$ cat src/rtl/hazard_scoreboard_if.sv
// Signal bundle between the pipeline stage registers and the hazard scoreboard:
// decoded register/timing fields in, stall and forwarding selects out.
interface hazard_scoreboard_if #(
  parameter int RA_W  = 5,
  parameter int T_W   = 2,
  parameter int CNT_W = 16
);
  // ID stage
  logic [RA_W-1:0]  id_rs;
  logic [RA_W-1:0]  id_rt;
  logic [T_W-1:0]   id_tuse_rs;
  logic [T_W-1:0]   id_tuse_rt;
  logic             id_md_use;
  // EX stage
  logic [RA_W-1:0]  ex_rd;
  logic [T_W-1:0]   ex_tnew;
  logic [RA_W-1:0]  ex_rs;
  logic [RA_W-1:0]  ex_rt;
  logic             ex_md_start;
  logic             ex_md_div;
  // MEM / WB stages
  logic [RA_W-1:0]  mem_rd;
  logic [T_W-1:0]   mem_tnew;
  logic [RA_W-1:0]  mem_rt;
  logic [RA_W-1:0]  wb_rd;
  logic             stat_clr;
  // Results
  logic             stall;
  logic             fwd_rs_id;
  logic             fwd_rt_id;
  logic [1:0]       fwd_rs_ex;
  logic [1:0]       fwd_rt_ex;
  logic             fwd_rt_mem;
  logic             md_busy;
  logic [CNT_W-1:0] stall_cnt;

  modport master (
    output id_rs, id_rt, id_tuse_rs, id_tuse_rt, id_md_use,
    output ex_rd, ex_tnew, ex_rs, ex_rt, ex_md_start, ex_md_div,
    output mem_rd, mem_tnew, mem_rt, wb_rd, stat_clr,
    input  stall, fwd_rs_id, fwd_rt_id, fwd_rs_ex, fwd_rt_ex, fwd_rt_mem,
    input  md_busy, stall_cnt
  );

  modport slave (
    input  id_rs, id_rt, id_tuse_rs, id_tuse_rt, id_md_use,
    input  ex_rd, ex_tnew, ex_rs, ex_rt, ex_md_start, ex_md_div,
    input  mem_rd, mem_tnew, mem_rt, wb_rd, stat_clr,
    output stall, fwd_rs_id, fwd_rt_id, fwd_rs_ex, fwd_rt_ex, fwd_rt_mem,
    output md_busy, stall_cnt
  );
endinterface

$ cat src/rtl/hazard_scoreboard.sv
// Five-stage pipeline hazard scoreboard: T_use/T_new data stalls, forwarding selects,
// multi-cycle MDU busy tracking and a saturating stall-cycle counter.
module hazard_scoreboard #(
  parameter int RA_W        = 5,
  parameter int T_W         = 2,
  parameter int MULT_CYCLES = 5,
  parameter int DIV_CYCLES  = 10,
  parameter int CNT_W       = 16
) (
  input  logic               clk,
  input  logic               reset_n,
  hazard_scoreboard_if.slave hz
);

  localparam int MD_MAX = (MULT_CYCLES > DIV_CYCLES) ? MULT_CYCLES : DIV_CYCLES;
  localparam int MD_W   = $clog2(MD_MAX + 1);

  localparam logic [MD_W-1:0] MULT_LOAD = MD_W'(MULT_CYCLES);
  localparam logic [MD_W-1:0] DIV_LOAD  = MD_W'(DIV_CYCLES);

  typedef enum logic [1:0] {
    FWD_RF  = 2'd0,
    FWD_MEM = 2'd1,
    FWD_WB  = 2'd2
  } fwd_sel_e;

  logic [T_W-1:0]   ex_res;
  logic [T_W-1:0]   mem_res;
  logic             mem_ready;
  logic             data_stall;
  logic             md_stall;
  logic             stall;
  fwd_sel_e         sel_rs_ex;
  fwd_sel_e         sel_rt_ex;

  logic [MD_W-1:0]  md_cnt_q,    md_cnt_d;
  logic [CNT_W-1:0] stall_cnt_q, stall_cnt_d;

  // Register 0 is hard-wired, so it never creates a dependency.
  function automatic logic reg_match(input logic [RA_W-1:0] src,
                                     input logic [RA_W-1:0] dst);
    return (src != '0) && (src == dst);
  endfunction

  function automatic fwd_sel_e ex_fwd_sel(input logic [RA_W-1:0] src,
                                          input logic [RA_W-1:0] mem_rd,
                                          input logic [RA_W-1:0] wb_rd,
                                          input logic            mem_rdy);
    fwd_sel_e sel;
    sel = FWD_RF;
    if (mem_rdy && reg_match(src, mem_rd)) begin
      sel = FWD_MEM;
    end else if (reg_match(src, wb_rd)) begin
      sel = FWD_WB;
    end
    return sel;
  endfunction

  // Residual cycles until each producer's result exists; T_new was decoded in ID.
  always_comb begin
    ex_res  = (int'(hz.ex_tnew)  > 1) ? hz.ex_tnew  - T_W'(1) : '0;
    mem_res = (int'(hz.mem_tnew) > 2) ? hz.mem_tnew - T_W'(2) : '0;
  end

  assign mem_ready = (mem_res == '0);

  always_comb begin
    data_stall = ((ex_res  > hz.id_tuse_rs) && reg_match(hz.id_rs, hz.ex_rd))
              || ((ex_res  > hz.id_tuse_rt) && reg_match(hz.id_rt, hz.ex_rd))
              || ((mem_res > hz.id_tuse_rs) && reg_match(hz.id_rs, hz.mem_rd))
              || ((mem_res > hz.id_tuse_rt) && reg_match(hz.id_rt, hz.mem_rd));
    // A start in EX this cycle blocks ID even though the counter is still zero.
    md_stall   = hz.id_md_use && ((md_cnt_q != '0) || hz.ex_md_start);
    stall      = data_stall || md_stall;
  end

  assign sel_rs_ex = ex_fwd_sel(hz.ex_rs, hz.mem_rd, hz.wb_rd, mem_ready);
  assign sel_rt_ex = ex_fwd_sel(hz.ex_rt, hz.mem_rd, hz.wb_rd, mem_ready);

  assign hz.stall      = stall;
  assign hz.fwd_rs_id  = mem_ready && reg_match(hz.id_rs, hz.mem_rd);
  assign hz.fwd_rt_id  = mem_ready && reg_match(hz.id_rt, hz.mem_rd);
  assign hz.fwd_rs_ex  = sel_rs_ex;
  assign hz.fwd_rt_ex  = sel_rt_ex;
  assign hz.fwd_rt_mem = reg_match(hz.mem_rt, hz.wb_rd);
  assign hz.md_busy    = (md_cnt_q != '0);
  assign hz.stall_cnt  = stall_cnt_q;

  // A start while already busy is ignored: the running count is never reloaded.
  always_comb begin
    // NOTE: every always_comb output gets a default first so no path can infer a latch.
    md_cnt_d = md_cnt_q;
    if (hz.ex_md_start && (md_cnt_q == '0)) begin
      md_cnt_d = hz.ex_md_div ? DIV_LOAD : MULT_LOAD;
    end else if (md_cnt_q != '0) begin
      md_cnt_d = md_cnt_q - MD_W'(1);
    end
  end

  always_comb begin
    stall_cnt_d = stall_cnt_q;
    if (hz.stat_clr) begin
      stall_cnt_d = '0;
    end else if (stall && (stall_cnt_q != '1)) begin
      stall_cnt_d = stall_cnt_q + CNT_W'(1);
    end
  end

  always_ff @(posedge clk or negedge reset_n) begin
    // NOTE: reset is asynchronous so the MDU tracker clears mid-operation without a clock.
    if (!reset_n) begin
      md_cnt_q    <= '0;
      stall_cnt_q <= '0;
    end else begin
      // NOTE: state registers use non-blocking assignment so all flops sample together.
      md_cnt_q    <= md_cnt_d;
      stall_cnt_q <= stall_cnt_d;
    end
  end

endmodule

$ cat src/flat_wrapper.sv
// flat-port wrapper written by rule: the top's interface ports become plain ports
module hazard_scoreboard_flat 
#(
  parameter int RA_W        = 5,
  parameter int T_W         = 2,
  parameter int MULT_CYCLES = 5,
  parameter int DIV_CYCLES  = 10,
  parameter int CNT_W       = 16
)
  (clk, reset_n, hz_id_rs, hz_id_rt, hz_id_tuse_rs, hz_id_tuse_rt, hz_id_md_use, hz_ex_rd, hz_ex_tnew, hz_ex_rs, hz_ex_rt, hz_ex_md_start, hz_ex_md_div, hz_mem_rd, hz_mem_tnew, hz_mem_rt, hz_wb_rd, hz_stat_clr, hz_stall, hz_fwd_rs_id, hz_fwd_rt_id, hz_fwd_rs_ex, hz_fwd_rt_ex, hz_fwd_rt_mem, hz_md_busy, hz_stall_cnt);
  hazard_scoreboard_if #(.RA_W(RA_W), .T_W(T_W), .CNT_W(CNT_W)) hz_i ();
  input  logic clk;
  input  logic reset_n;
  input wire logic [$bits(hz_i.id_rs)-1:0] hz_id_rs;
  input wire logic [$bits(hz_i.id_rt)-1:0] hz_id_rt;
  input wire logic [$bits(hz_i.id_tuse_rs)-1:0] hz_id_tuse_rs;
  input wire logic [$bits(hz_i.id_tuse_rt)-1:0] hz_id_tuse_rt;
  input wire logic [$bits(hz_i.id_md_use)-1:0] hz_id_md_use;
  input wire logic [$bits(hz_i.ex_rd)-1:0] hz_ex_rd;
  input wire logic [$bits(hz_i.ex_tnew)-1:0] hz_ex_tnew;
  input wire logic [$bits(hz_i.ex_rs)-1:0] hz_ex_rs;
  input wire logic [$bits(hz_i.ex_rt)-1:0] hz_ex_rt;
  input wire logic [$bits(hz_i.ex_md_start)-1:0] hz_ex_md_start;
  input wire logic [$bits(hz_i.ex_md_div)-1:0] hz_ex_md_div;
  input wire logic [$bits(hz_i.mem_rd)-1:0] hz_mem_rd;
  input wire logic [$bits(hz_i.mem_tnew)-1:0] hz_mem_tnew;
  input wire logic [$bits(hz_i.mem_rt)-1:0] hz_mem_rt;
  input wire logic [$bits(hz_i.wb_rd)-1:0] hz_wb_rd;
  input wire logic [$bits(hz_i.stat_clr)-1:0] hz_stat_clr;
  output wire logic [$bits(hz_i.stall)-1:0] hz_stall;
  output wire logic [$bits(hz_i.fwd_rs_id)-1:0] hz_fwd_rs_id;
  output wire logic [$bits(hz_i.fwd_rt_id)-1:0] hz_fwd_rt_id;
  output wire logic [$bits(hz_i.fwd_rs_ex)-1:0] hz_fwd_rs_ex;
  output wire logic [$bits(hz_i.fwd_rt_ex)-1:0] hz_fwd_rt_ex;
  output wire logic [$bits(hz_i.fwd_rt_mem)-1:0] hz_fwd_rt_mem;
  output wire logic [$bits(hz_i.md_busy)-1:0] hz_md_busy;
  output wire logic [$bits(hz_i.stall_cnt)-1:0] hz_stall_cnt;
  assign hz_i.id_rs = hz_id_rs;
  assign hz_i.id_rt = hz_id_rt;
  assign hz_i.id_tuse_rs = hz_id_tuse_rs;
  assign hz_i.id_tuse_rt = hz_id_tuse_rt;
  assign hz_i.id_md_use = hz_id_md_use;
  assign hz_i.ex_rd = hz_ex_rd;
  assign hz_i.ex_tnew = hz_ex_tnew;
  assign hz_i.ex_rs = hz_ex_rs;
  assign hz_i.ex_rt = hz_ex_rt;
  assign hz_i.ex_md_start = hz_ex_md_start;
  assign hz_i.ex_md_div = hz_ex_md_div;
  assign hz_i.mem_rd = hz_mem_rd;
  assign hz_i.mem_tnew = hz_mem_tnew;
  assign hz_i.mem_rt = hz_mem_rt;
  assign hz_i.wb_rd = hz_wb_rd;
  assign hz_i.stat_clr = hz_stat_clr;
  assign hz_stall = hz_i.stall;
  assign hz_fwd_rs_id = hz_i.fwd_rs_id;
  assign hz_fwd_rt_id = hz_i.fwd_rt_id;
  assign hz_fwd_rs_ex = hz_i.fwd_rs_ex;
  assign hz_fwd_rt_ex = hz_i.fwd_rt_ex;
  assign hz_fwd_rt_mem = hz_i.fwd_rt_mem;
  assign hz_md_busy = hz_i.md_busy;
  assign hz_stall_cnt = hz_i.stall_cnt;
  hazard_scoreboard #(.RA_W(RA_W), .T_W(T_W), .MULT_CYCLES(MULT_CYCLES), .DIV_CYCLES(DIV_CYCLES), .CNT_W(CNT_W)) u_core (.clk(clk), .reset_n(reset_n), .hz(hz_i));
endmodule
$ cat config.mk
export PLATFORM = asap7
export DESIGN_NAME = hazard_scoreboard_flat
export DESIGN_NICKNAME = d
export VERILOG_FILES = /design/src/rtl/hazard_scoreboard_if.sv /design/src/rtl/hazard_scoreboard.sv /design/src/flat_wrapper.sv
export SDC_FILE = /design/constraint.sdc
export NUM_CORES = 1
export LEC_CHECK = 0
export ABC_AREA = 1
export BUFFER_PORTS_ARGS = -buffer_cell BUFx2_ASAP7_75t_R
export CAP_MARGIN = 20
export CORE_UTILIZATION = 59
export CORNER = TC
export DETAILED_ROUTE_END_ITERATION = 10
export PLACE_DENSITY = 0.88
export SYNTH_ARGS = -nofsm -noshare
export SYNTH_HDL_FRONTEND = slang
export SYNTH_SLANG_ARGS = --single-unit
$ cat constraint.sdc
# times in ps, capacitances in fF
create_clock -name clk -period 530 [get_ports clk]
set_input_delay 106 -clock clk [delete_from_list [all_inputs] [get_ports clk]]
set_output_delay 106 -clock clk [all_outputs]
set_load 2 [all_outputs]
[After elaboration in Yosys (flattened, before gate mapping)]
Index checks and enable logic that the tools add are counted.
Word-level totals
  register bits: 20
  word-level logic and storage cells: 68
Operators by class
  order comparisons: 6
  add/subtract/negate cells: 4
  equality and inequality tests: 10
  mux-type cells: 11
  reductions and logical operators: 35
Operators with widths (number)
  5-bit == test: 9
  16-bit 2-to-1 mux: 2
  5-bit nonzero test: 5
  1-bit logical AND: 20
  16-bit by 1-bit adder with 16-bit output (second input constant): 1
  16-bit inequality test (second input constant): 1
  2-bit 2-to-1 mux: 6
  4-bit 2-to-1 mux: 3
  2-bit > comparator: 4
  1-bit logical OR: 5
  4-bit zero test: 1
  2-bit nonzero test: 2
  4-bit nonzero test: 1
  4-bit by 1-bit subtractor with 4-bit output (second input constant): 1
  2-bit by 1-bit > comparator with 1-bit output (second input constant): 1
  2-bit > comparator (second input constant): 1
  2-bit zero test: 1
  2-bit by 1-bit subtractor with 2-bit output (second input constant): 1
  2-bit subtractor (second input constant): 1

[Depth between registers and ports, before layout]
Gate-level depths: netlist of the first run.
  depth in word-level cells: 11
  mapped depth: 11
  depth with buffers taken out: 10

[Worst setup path before layout of the first run]
No wires, ideal clock.
  path type: input to output
  start point: in hz_mem_rd[4]
  end point: out hz_fwd_rt_ex[1]
  data required time: 424.0 ps
  stages: 5
  arrival: 248.5 ps
  setup slack: 175.5 ps
  cell sequence: BUFx3 -> XNOR2x2 -> AND2x2 -> AND5x1 -> NOR3x1
Between the ends
  cells in the longest elaborated chain, start to end: 4
RTL lines
  from (decl): line flat_wrapper.sv:25  | input wire logic [$bits(hz_i.mem_rd)-1:0] hz_mem_rd;
  5-bit == test: line hazard_scoreboard.sv:42  | return (src != '0) && (src == dst);
  1-bit logical AND: line hazard_scoreboard.sv:42
  1-bit logical AND: line hazard_scoreboard.sv:51  | if (mem_rdy && reg_match(src, mem_rd)) begin
  2-bit 2-to-1 mux: line hazard_scoreboard.sv:51
  to (decl): line flat_wrapper.sv:34  | output wire logic [$bits(hz_i.fwd_rt_ex)-1:0] hz_fwd_rt_ex;
Every way passes these cells.

[Worst setup path after layout of the first run]
  start point: reg u_core.md_cnt_q[0]
  end point: out hz_stall
Between the ends
  cells in the longest elaborated chain, start to end: 4
RTL lines
  from (decl): line hazard_scoreboard.sv:36  | logic [MD_W-1:0] md_cnt_q, md_cnt_d;
  from (signal assigned): line hazard_scoreboard.sv:116  | md_cnt_q <= md_cnt_d;
  4-bit nonzero test: line hazard_scoreboard.sv:73  | md_stall = hz.id_md_use && ((md_cnt_q != '0) || hz.ex_md_start);
  1-bit logical OR: line hazard_scoreboard.sv:73
  1-bit logical AND: line hazard_scoreboard.sv:73
  1-bit logical OR: line hazard_scoreboard.sv:74  | stall = data_stall || md_stall;
  to (decl): line flat_wrapper.sv:30  | output wire logic [$bits(hz_i.stall)-1:0] hz_stall;
Every way passes these cells.

==> impl_metrics.ini, run 1 <==
[placement]
io_buffers = 78
dp_hpwl_um = 603
place_congestion = 0.546
place_ws_ps = 140

[clocking]
insertion_delay_ps = 47
hold_buffers = 0
cts-root-buf = BUFx2
clkTransAtPathRegs_ps = 35
htree_levels = 1
numCtsBuffers = 3
cts_resized = 0
cts_sinks = 20
cts_tree = done
cts_setup_buffers = 0
clock_path_buffers = 2

[synthesis]
synth_fa_ha_area_share_pct = 0
synth_comb_area_leader = simple AND/OR/NAND/NOR gates
async_reset_ff_share_pct = 100
synth_compound_area_share_pct = 12.8
synth_ff_type = DFFASRHQNx1
ys_types = 30
yosys.area_share.simple_pct = 37.6
ys_seq_area_share_pct = 20.1
synth_xor_area_share_pct = 22.1
yosys_warnings = 1
synth_area_per_cell_um2 = 0.123
syn_area_um2 = 37.7
syn_inst = 307
ys_ff_latch = 20

[power_and_ir_drop]
p_sw_share_pct = 42.5
p_comb_share_pct = 55.2
p_switching_uw = 63.9
irDropWorstVdd_mv = 0.751
p_clk_share_pct = 17.3
internal_power_uw = 86.5
seqPwrFrac_pct = 27.6
leakagePower_uw = 0.0332
powerDensity_mw_per_mm2 = 3300

[global_routing]
grt_usage_pct = 8.82
grt_pass1_vias = 2833
grt_max_degree = 21
grt_pass1_wl_um = 1180
grt_overflow = 0

[die]
start_util_pct = 60.6
die_area_um2 = 99.8
core_region_area_um2 = 62.2
die_h_um = 9.99
ios = 79
die_w_um = 9.99
num_rows = 29

[status]
outcome = finished, final reports clean

[routing]
avgRoutedWirePerCell_um = 1.49
dr.pass1.iters = 4
viasPerCell = 5.97
wirelength_um = 686
drc = 0
drt-initial-drc-count = 15
drtAntennaViolNets = 0
vias = 2739

[layout]
final_layout_size_suffix_gt1_share_pct = 39.2
fin_nets = 456
final_common_cell = BUFx2
layout_common_cells = BUFx2 (81), NAND2x1 (52), INVx1 (43)
n_antenna_cell = 0
areaGrowthSynthToFinish_pct = 21.0
n_fill_cell = 321

[critical_path]
critPathCaptureType = primary output
path_class = reg2out
reg2reg_from = u_core.hz.stall_cnt[0]
cp_max_fo = 5
cp-startpoint = u_core.md_cnt_q[0]
worst-endpoint-required_ps = 424
worstSetupStartpointType = flop
worst_ep_arrival_time_ps = 307

[worst_hold_path]
hp-start = u_core.md_cnt_q[3]
hold_class = reg2reg

[timing]
rsz0062_at_grt = false
worst_pin_slew_ps = 168
finalCritPeriodShare_pct = 77.9
finalMaxSlewViolations = 0
postLayoutSetupSlackWorst_ps = 117
finClkSkew_ps = 3.82
setup_violations = 0
timing.setup.tns_ps = 0
timing.fmax_mhz = 2420
hold_viol = 0
min_period_ps = 413
slew_headroom_pct = 47.6

[flow_run]
max_cap_viol_count = 0
==> sequential cells by signal, indices dropped and copies added (netlist names) <==
register             count
u_core.md_cnt_q          4
u_core.hz.stall_cnt     16
==> path summary, 6_finish.rpt <==
check	to	slack [ps]	depth (start not counted)
setup / recovery	hz_stall	117	8
hold / removal	u_core.md_cnt_q[3]	55	1
setup reg to reg	u_core.hz.stall_cnt[9]	167	8
hold reg to reg	u_core.md_cnt_q[3]	55	1
max in group asynchronous	u_core.hz.stall_cnt[14]	442	1
min in group asynchronous	u_core.hz.stall_cnt[5]	63	1
==> synth_stat cells, types with 3 or more instances <==
cell	number	area share, %
OR5x1	3	0.93
AND3x1	11	2.6
OR3x1	3	0.70
DFFASRHQNx1	20	20
NAND2x1	52	12
BUFx2	3	0.58
OAI21x1	14	4.3
XOR2x2	27	11
OA21x2	5	1.4
OR4x1	3	0.81
INVx2	3	0.46
INVx1	43	5.0
AND2x2	7	1.6
NOR3x1	5	2.1
NAND3x1	11	4.7
AOI21x1	16	5.0
AO21x1	3	0.70
XNOR2x2	25	11
NOR2x1	36	8.4
==> metal layers <==
metal	routed length (µm)	track usage, %	share of wire [%]
M3	341	18.5	50
M5	36	3.34	5.2
M7	0	0	0
M4	72	2.88	10
M6	0	0	0
M2	236	17.9	34
==> power groups by stage <==
stage	Combinational [µW]	Clock, µW	Sequential, µW
global route	87.2	27.5	41.9
CTS	83.5	26.4	41.6
global placement	82.2	0	42.5
floorplan	66.1	0	42.1
finish	83.0	26.0	41.5
detailed placement	83.2	0	42.8
==> area by class of cell <==
cell class,instances,area [µm²],share of cell area (%)
timing repair buffer,78,5.69,12.5
tie,20,0.875,1.92
sequential,20,7.58,16.6
inverter,46,2.06,4.51
multi-input combinational,233,27.3,59.9
clock buffer,4,0.394,0.863
tap,58,1.69,3.71
==> metrics by stage <==
stage	std cells	hold WS, ps	total power (µW)	util, %	area, µm²
after floorplan	326	55.1	108	-	38.5
after global placement	455	57.0	125	72.7	45.2
after detailed placement	455	57.6	126	72.7	45.2
after CTS	459	55.6	151	73.4	45.6
after global routing	459	57.1	157	73.4	45.6
final	459	55.1	150	73.4	45.6
==> logic make-up (layout without fill, tap and decap cells) <==
kind of cell,Yosys count,after routing
AND/OR/NAND/NOR,139,139
buffers and inverters,53,128
XOR/XNOR,52,52
AO/OA/AOI/OAI,42,42
flip-flops,20,20
other,1,20
==> worst max-delay path, stage by stage, from the launching register on <==
cell and delay, ps:
DFFASRHQNx1 77, NAND2x1 35, NOR3x1 33, AOI21x1 25, INVx1 15, OAI21x1 10
NOR2x1 17, NAND2x1 19, BUFx2 26
(Power assumes the default switching activity.)
==> inputs of run 2 (changes only) <==
--- a/config.mk
+++ b/config.mk
@@ -8,10 +8,10 @@
 export ABC_AREA = 1
 export BUFFER_PORTS_ARGS = -buffer_cell BUFx2_ASAP7_75t_R
 export CAP_MARGIN = 20
-export CORE_UTILIZATION = 59
+export CORE_UTILIZATION = 55
 export CORNER = TC
 export DETAILED_ROUTE_END_ITERATION = 10
-export PLACE_DENSITY = 0.88
+export PLACE_DENSITY = 0.83
 export SYNTH_ARGS = -nofsm -noshare
 export SYNTH_HDL_FRONTEND = slang
 export SYNTH_SLANG_ARGS = --single-unit
==> constraint.sdc (replaced) <==
# times in ps, capacitances in fF
create_clock -name clk -period 430 [get_ports clk]
set_input_delay 86 -clock clk [delete_from_list [all_inputs] [get_ports clk]]
set_output_delay 86 -clock clk [all_outputs]
set_load 2 [all_outputs]
==> impl_metrics.ini, run 2 (synthesis results as in run 1) <==
[status]
outcome = finished, final reports clean

[layout]
largest_reg_flops = 16
fin_nets = 459
n_fill_cell = 364
n_antenna_cell = 0
areaGrowthSynthToFinish_pct = 21.9
final_layout_size_suffix_gt1_share_pct = 39.6
layout_common_cells = BUFx2 (81), NAND2x1 (52), INVx1 (43)
final_common_cell = BUFx2

[timing]
finalCritPeriodShare_pct = 90.4
finClkSkew_ps = 3.97
timing.setup.tns_ps = 0
slew_headroom_pct = 60.8
finalMaxSlewViolations = 0
rsz0062_at_grt = false
worst_pin_slew_ps = 126
min_period_ps = 389
setup_violations = 0
timing.fmax_mhz = 2570
whs_ps = 43.0
hold_viol = 0

[critical_path]
worst-endpoint-required_ps = 344
worst_ep_arrival_time_ps = 303
max_stage_delay_ps = 76
worstSetupStartpointType = flop
cp_top_family = simple AND/OR/NAND/NOR gates
cp_common_cell = NAND2x1
crit_buf_inv = 2
cp_max_fo = 5
critPathCaptureType = primary output
path_cells = NAND2x1 -> NOR3x1 -> AOI21x1 -> INVx1 -> OAI21x1 -> NOR2x1 -> NAND2x1 -> BUFx2
path_class = reg2out
cp_slowest_cell = DFFASRHQNx1

[die]
ios = 79
core_region_area_um2 = 66.5
die_w_um = 10.3
num_rows = 30
die_h_um = 10.3
die_area_um2 = 106
start_util_pct = 56.7

[global_routing]
grt_usage_pct = 8.27
grt_pass1_vias = 2877
grt_max_degree = 21
grt_util_m4_pct = 2.77
grt_pass1_wl_um = 1190
grt_use_m2_pct = 15.9
use_m3_pct = 18.0
grt_busiest_layer = M3
grt_overflow = 0

[routing]
m2_length_um = 224
avgRoutedWirePerCell_um = 1.47
vias = 2804
drtAntennaViolNets = 0
drc = 0
dr_wl_m4_um = 64
viasPerCell = 6.04
drt-initial-drc-count = 37
wl_m3_um = 356
dr.pass1.iters = 2
wirelength_um = 683

[placement]
place_congestion = 0.514
io_buffers = 78
dp_hpwl_um = 594

[flow_run]
max_cap_viol_count = 0

[clocking]
cts_sinks = 20
cts_resized = 0
clock_path_buffers = 2
cts-root-buf = BUFx2
htree_levels = 1
clkTransAtPathRegs_ps = 35
hold_buffers = 0
cts_setup_buffers = 0
cts_tree = done
insertion_delay_ps = 47
numCtsBuffers = 3

[power_and_ir_drop]
leakagePower_uw = 0.0335
powerDensity_mw_per_mm2 = 4080
irDropWorstVdd_mv = 0.965

[worst_hold_path]
hold_class = in2async
[run 2: power breakdown]
group	switching, µW	internal (µW)
combinational	56.4	47.6
clock	17.2	15.0
sequential	5.89	45.4
[run 2: final timing paths]
kind	start	to	slack (ps)	cells past startpoint
worst max-delay path	u_core.md_cnt_q[0]	hz_stall	41	8
worst min-delay path	reset_n	u_core.hz.stall_cnt[12]	43	1
worst max register to register	u_core.hz.stall_cnt[0]	u_core.hz.stall_cnt[4]	105	9
worst min register to register	u_core.md_cnt_q[3]	u_core.md_cnt_q[3]	57	1
max in group asynchronous	reset_n	u_core.md_cnt_q[0]	362	1
min in group clk	u_core.md_cnt_q[3]	u_core.md_cnt_q[3]	57	1
[run 2: stage by stage]
stage | setup WS (ps) | power (µW) | utilization [%] | cells | cell area (µm²)
2_1_floorplan | 113 | 133 | - | 326 | 38.5
3_3_place_gp | 87.0 | 156 | 68.5 | 460 | 45.5
3_5_place_dp | 84.2 | 157 | 68.5 | 460 | 45.5
4_1_cts | 36.9 | 189 | 69.1 | 464 | 45.9
5_1_grt | 23.7 | 195 | 69.1 | 464 | 45.9
6_report | 41.2 | 187 | 69.1 | 464 | 45.9
[run 2: metal layers]
layer	part of all wire (%)	vias up
M3	52	145
M6	0	0
M4	9.4	41
M1	-	1137
M5	5.6	0
M2	33	1481
M7	0	-
[run 2: worst reg2reg max path: cells and delay by family, from the launching register on]
family,cells,stage delay (ps)
simple gates,6,157
flops,1,79
buf+inv,1,39
compound gates,2,31
[run 2: layout make-up]
cell class                      instances  area, µm²  share of cell area (%)
Sequential cell                        20       7.58                    16.5
Tap cell                               60       1.75                    3.81
Timing Repair Buffer                   81       5.95                    13.0
Tie cell                               20      0.875                    1.90
Inverter                               46       2.06                    4.48
Clock buffer                            4      0.394                   0.857
Multi-Input combinational cell        233       27.3                    59.5
==> inputs of run 3 (changes only) <==
==> constraint.sdc (replaced) <==
# times in ps, capacitances in fF
create_clock -name clk -period 430 [get_ports clk]
set_input_delay 43 -clock clk [delete_from_list [all_inputs] [get_ports clk]]
set_output_delay 43 -clock clk [all_outputs]
set_load 2 [all_outputs]
==> impl_metrics.ini, run 3 (synthesis results as in run 1) <==
[status]
outcome = finished, final reports clean

[layout]
n_antenna_cell = 0
largest_reg_flops = 16
final_common_cell = BUFx2
layout_common_cells = BUFx2 (81), NAND2x1 (52), INVx1 (43)
multi_input_area_um2 = 27.3
n_fill_cell = 405
seq_area_um2 = 7.58
areaGrowthSynthToFinish_pct = 21.4
fin_nets = 457
final_layout_size_suffix_gt1_share_pct = 39.3
utilization_pct = 68.8

[die]
ios = 79
core_region_area_um2 = 66.5
start_util_pct = 56.7
die_h_um = 10.3
die_area_um2 = 106
num_rows = 30
die_w_um = 10.3

[critical_path]
worst_ep_arrival_time_ps = 305
worstSetupStartpointType = flop
r2r_slack_ps = 85
reg2reg_to = u_core.hz.stall_cnt[9]
cp_max_fo = 5
reg2reg_from = u_core.hz.stall_cnt[0]
cp-endpoint = hz_stall
path_class = reg2out
cp-startpoint = u_core.md_cnt_q[0]
worst-endpoint-required_ps = 387
ff2ff_path_depth = 9
critPathCaptureType = primary output

[timing]
finClkSkew_ps = 3.91
rsz0062_at_grt = false
timing.fmax_mhz = 2870
setup_violations = 0
hold_viol = 0
timing.setup.tns_ps = 0
finalMaxSlewViolations = 0
min_period_ps = 348
finalCritPeriodShare_pct = 80.9
slew_headroom_pct = 46.9
worst_pin_slew_ps = 170
postLayoutSetupSlackWorst_ps = 82.1

[global_routing]
grt_overflow = 0
grt_pass1_vias = 2903
grt_pass1_wl_um = 1180
grt_usage_pct = 8.23
grt_max_degree = 21

[flow_run]
max_cap_viol_count = 0

[clocking]
hold_buffers = 0
clkTransAtPathRegs_ps = 36
cts_sinks = 20
htree_levels = 1
cts_tree = done
cts-root-buf = BUFx2
insertion_delay_ps = 47
numCtsBuffers = 3
cts_setup_buffers = 0
cts_resized = 0
clock_path_buffers = 2

[placement]
place_congestion = 0.528
place_ws_ps = 90.4
io_buffers = 78
dp_hpwl_um = 606

[worst_hold_path]
hold_class = in2async

[routing]
drc = 0
wirelength_um = 693
vias = 2760
drtAntennaViolNets = 0
viasPerCell = 5.97
drt-initial-drc-count = 22
avgRoutedWirePerCell_um = 1.50
dr.pass1.iters = 2

[power_and_ir_drop]
leakagePower_uw = 0.0333
irDropWorstVdd_mv = 1.06
powerDensity_mw_per_mm2 = 4080
==> run 3: per-stage QoR <==
stage / total power [µW] / area, µm² / std cells / hold slack (ps)
after floorplan: 133 / 38.5 / 326 / 21.8
after global placement: 155 / 45.4 / 458 / 57.2
after detailed placement: 156 / 45.4 / 458 / 57.9
after CTS: 187 / 45.8 / 462 / 2.09
after global routing: 193 / 45.8 / 462 / 2.65
final: 187 / 45.8 / 462 / 0.223
==> run 3: layout make-up <==
class	instances	area share (%)
inverters	46	4.49
repair buffers	79	12.6
tie cells	20	1.91
multi-input cells	233	59.7
clock buffers	4	0.860
flip-flops and latches	20	16.6
well taps	60	3.82
==> run 3: critical path, stage by stage (launching register included) <==
cell and delay (ps):
DFFASRHQNx1 77, NAND2x1 35, NOR3x1 33, AOI21x1 24
INVx1 15, OAI21x1 10, NOR2x1 18, NAND2x1 19
BUFx2 25
==> run 3: metal layers <==
metal | up-vias | global-route usage [%] | wire, µm
M4 | 40 | 2.66 | 63
M6 | 0 | 0 | 0
M5 | 0 | 3.08 | 36
M1 | 1133 | - | -
M2 | 1434 | 15.8 | 232
M3 | 153 | 18.2 | 360
M7 | - | 0 | 0
==> run 3: worst min path at each step <==
| stage | from | end | cells after the start |
|---|---|---|---|
| global route | reset_n | u_core.hz.stall_cnt[11] | 1 |
| finish | reset_n | u_core.hz.stall_cnt[11] | 1 |
| floorplan | reset_n | u_core.hz.stall_cnt[0] | 0 |
| detailed placement | u_core.md_cnt_q[1] | u_core.md_cnt_q[1] | 1 |
| global placement | u_core.md_cnt_q[3] | u_core.md_cnt_q[3] | 1 |
| CTS | reset_n | u_core.hz.stall_cnt[7] | 1 |
==> run 3: power by group <==
group / switching [µW] / leakage (µW) / total [µW] / internal (µW)
Clock: 17.5 / 0.000443 / 32.5 / 15.0
Sequential: 5.79 / 0.00296 / 51.1 / 45.3
Combinational: 56.2 / 0.0299 / 103 / 46.8
Total: 79.5 / 0.0333 / 187 / 107
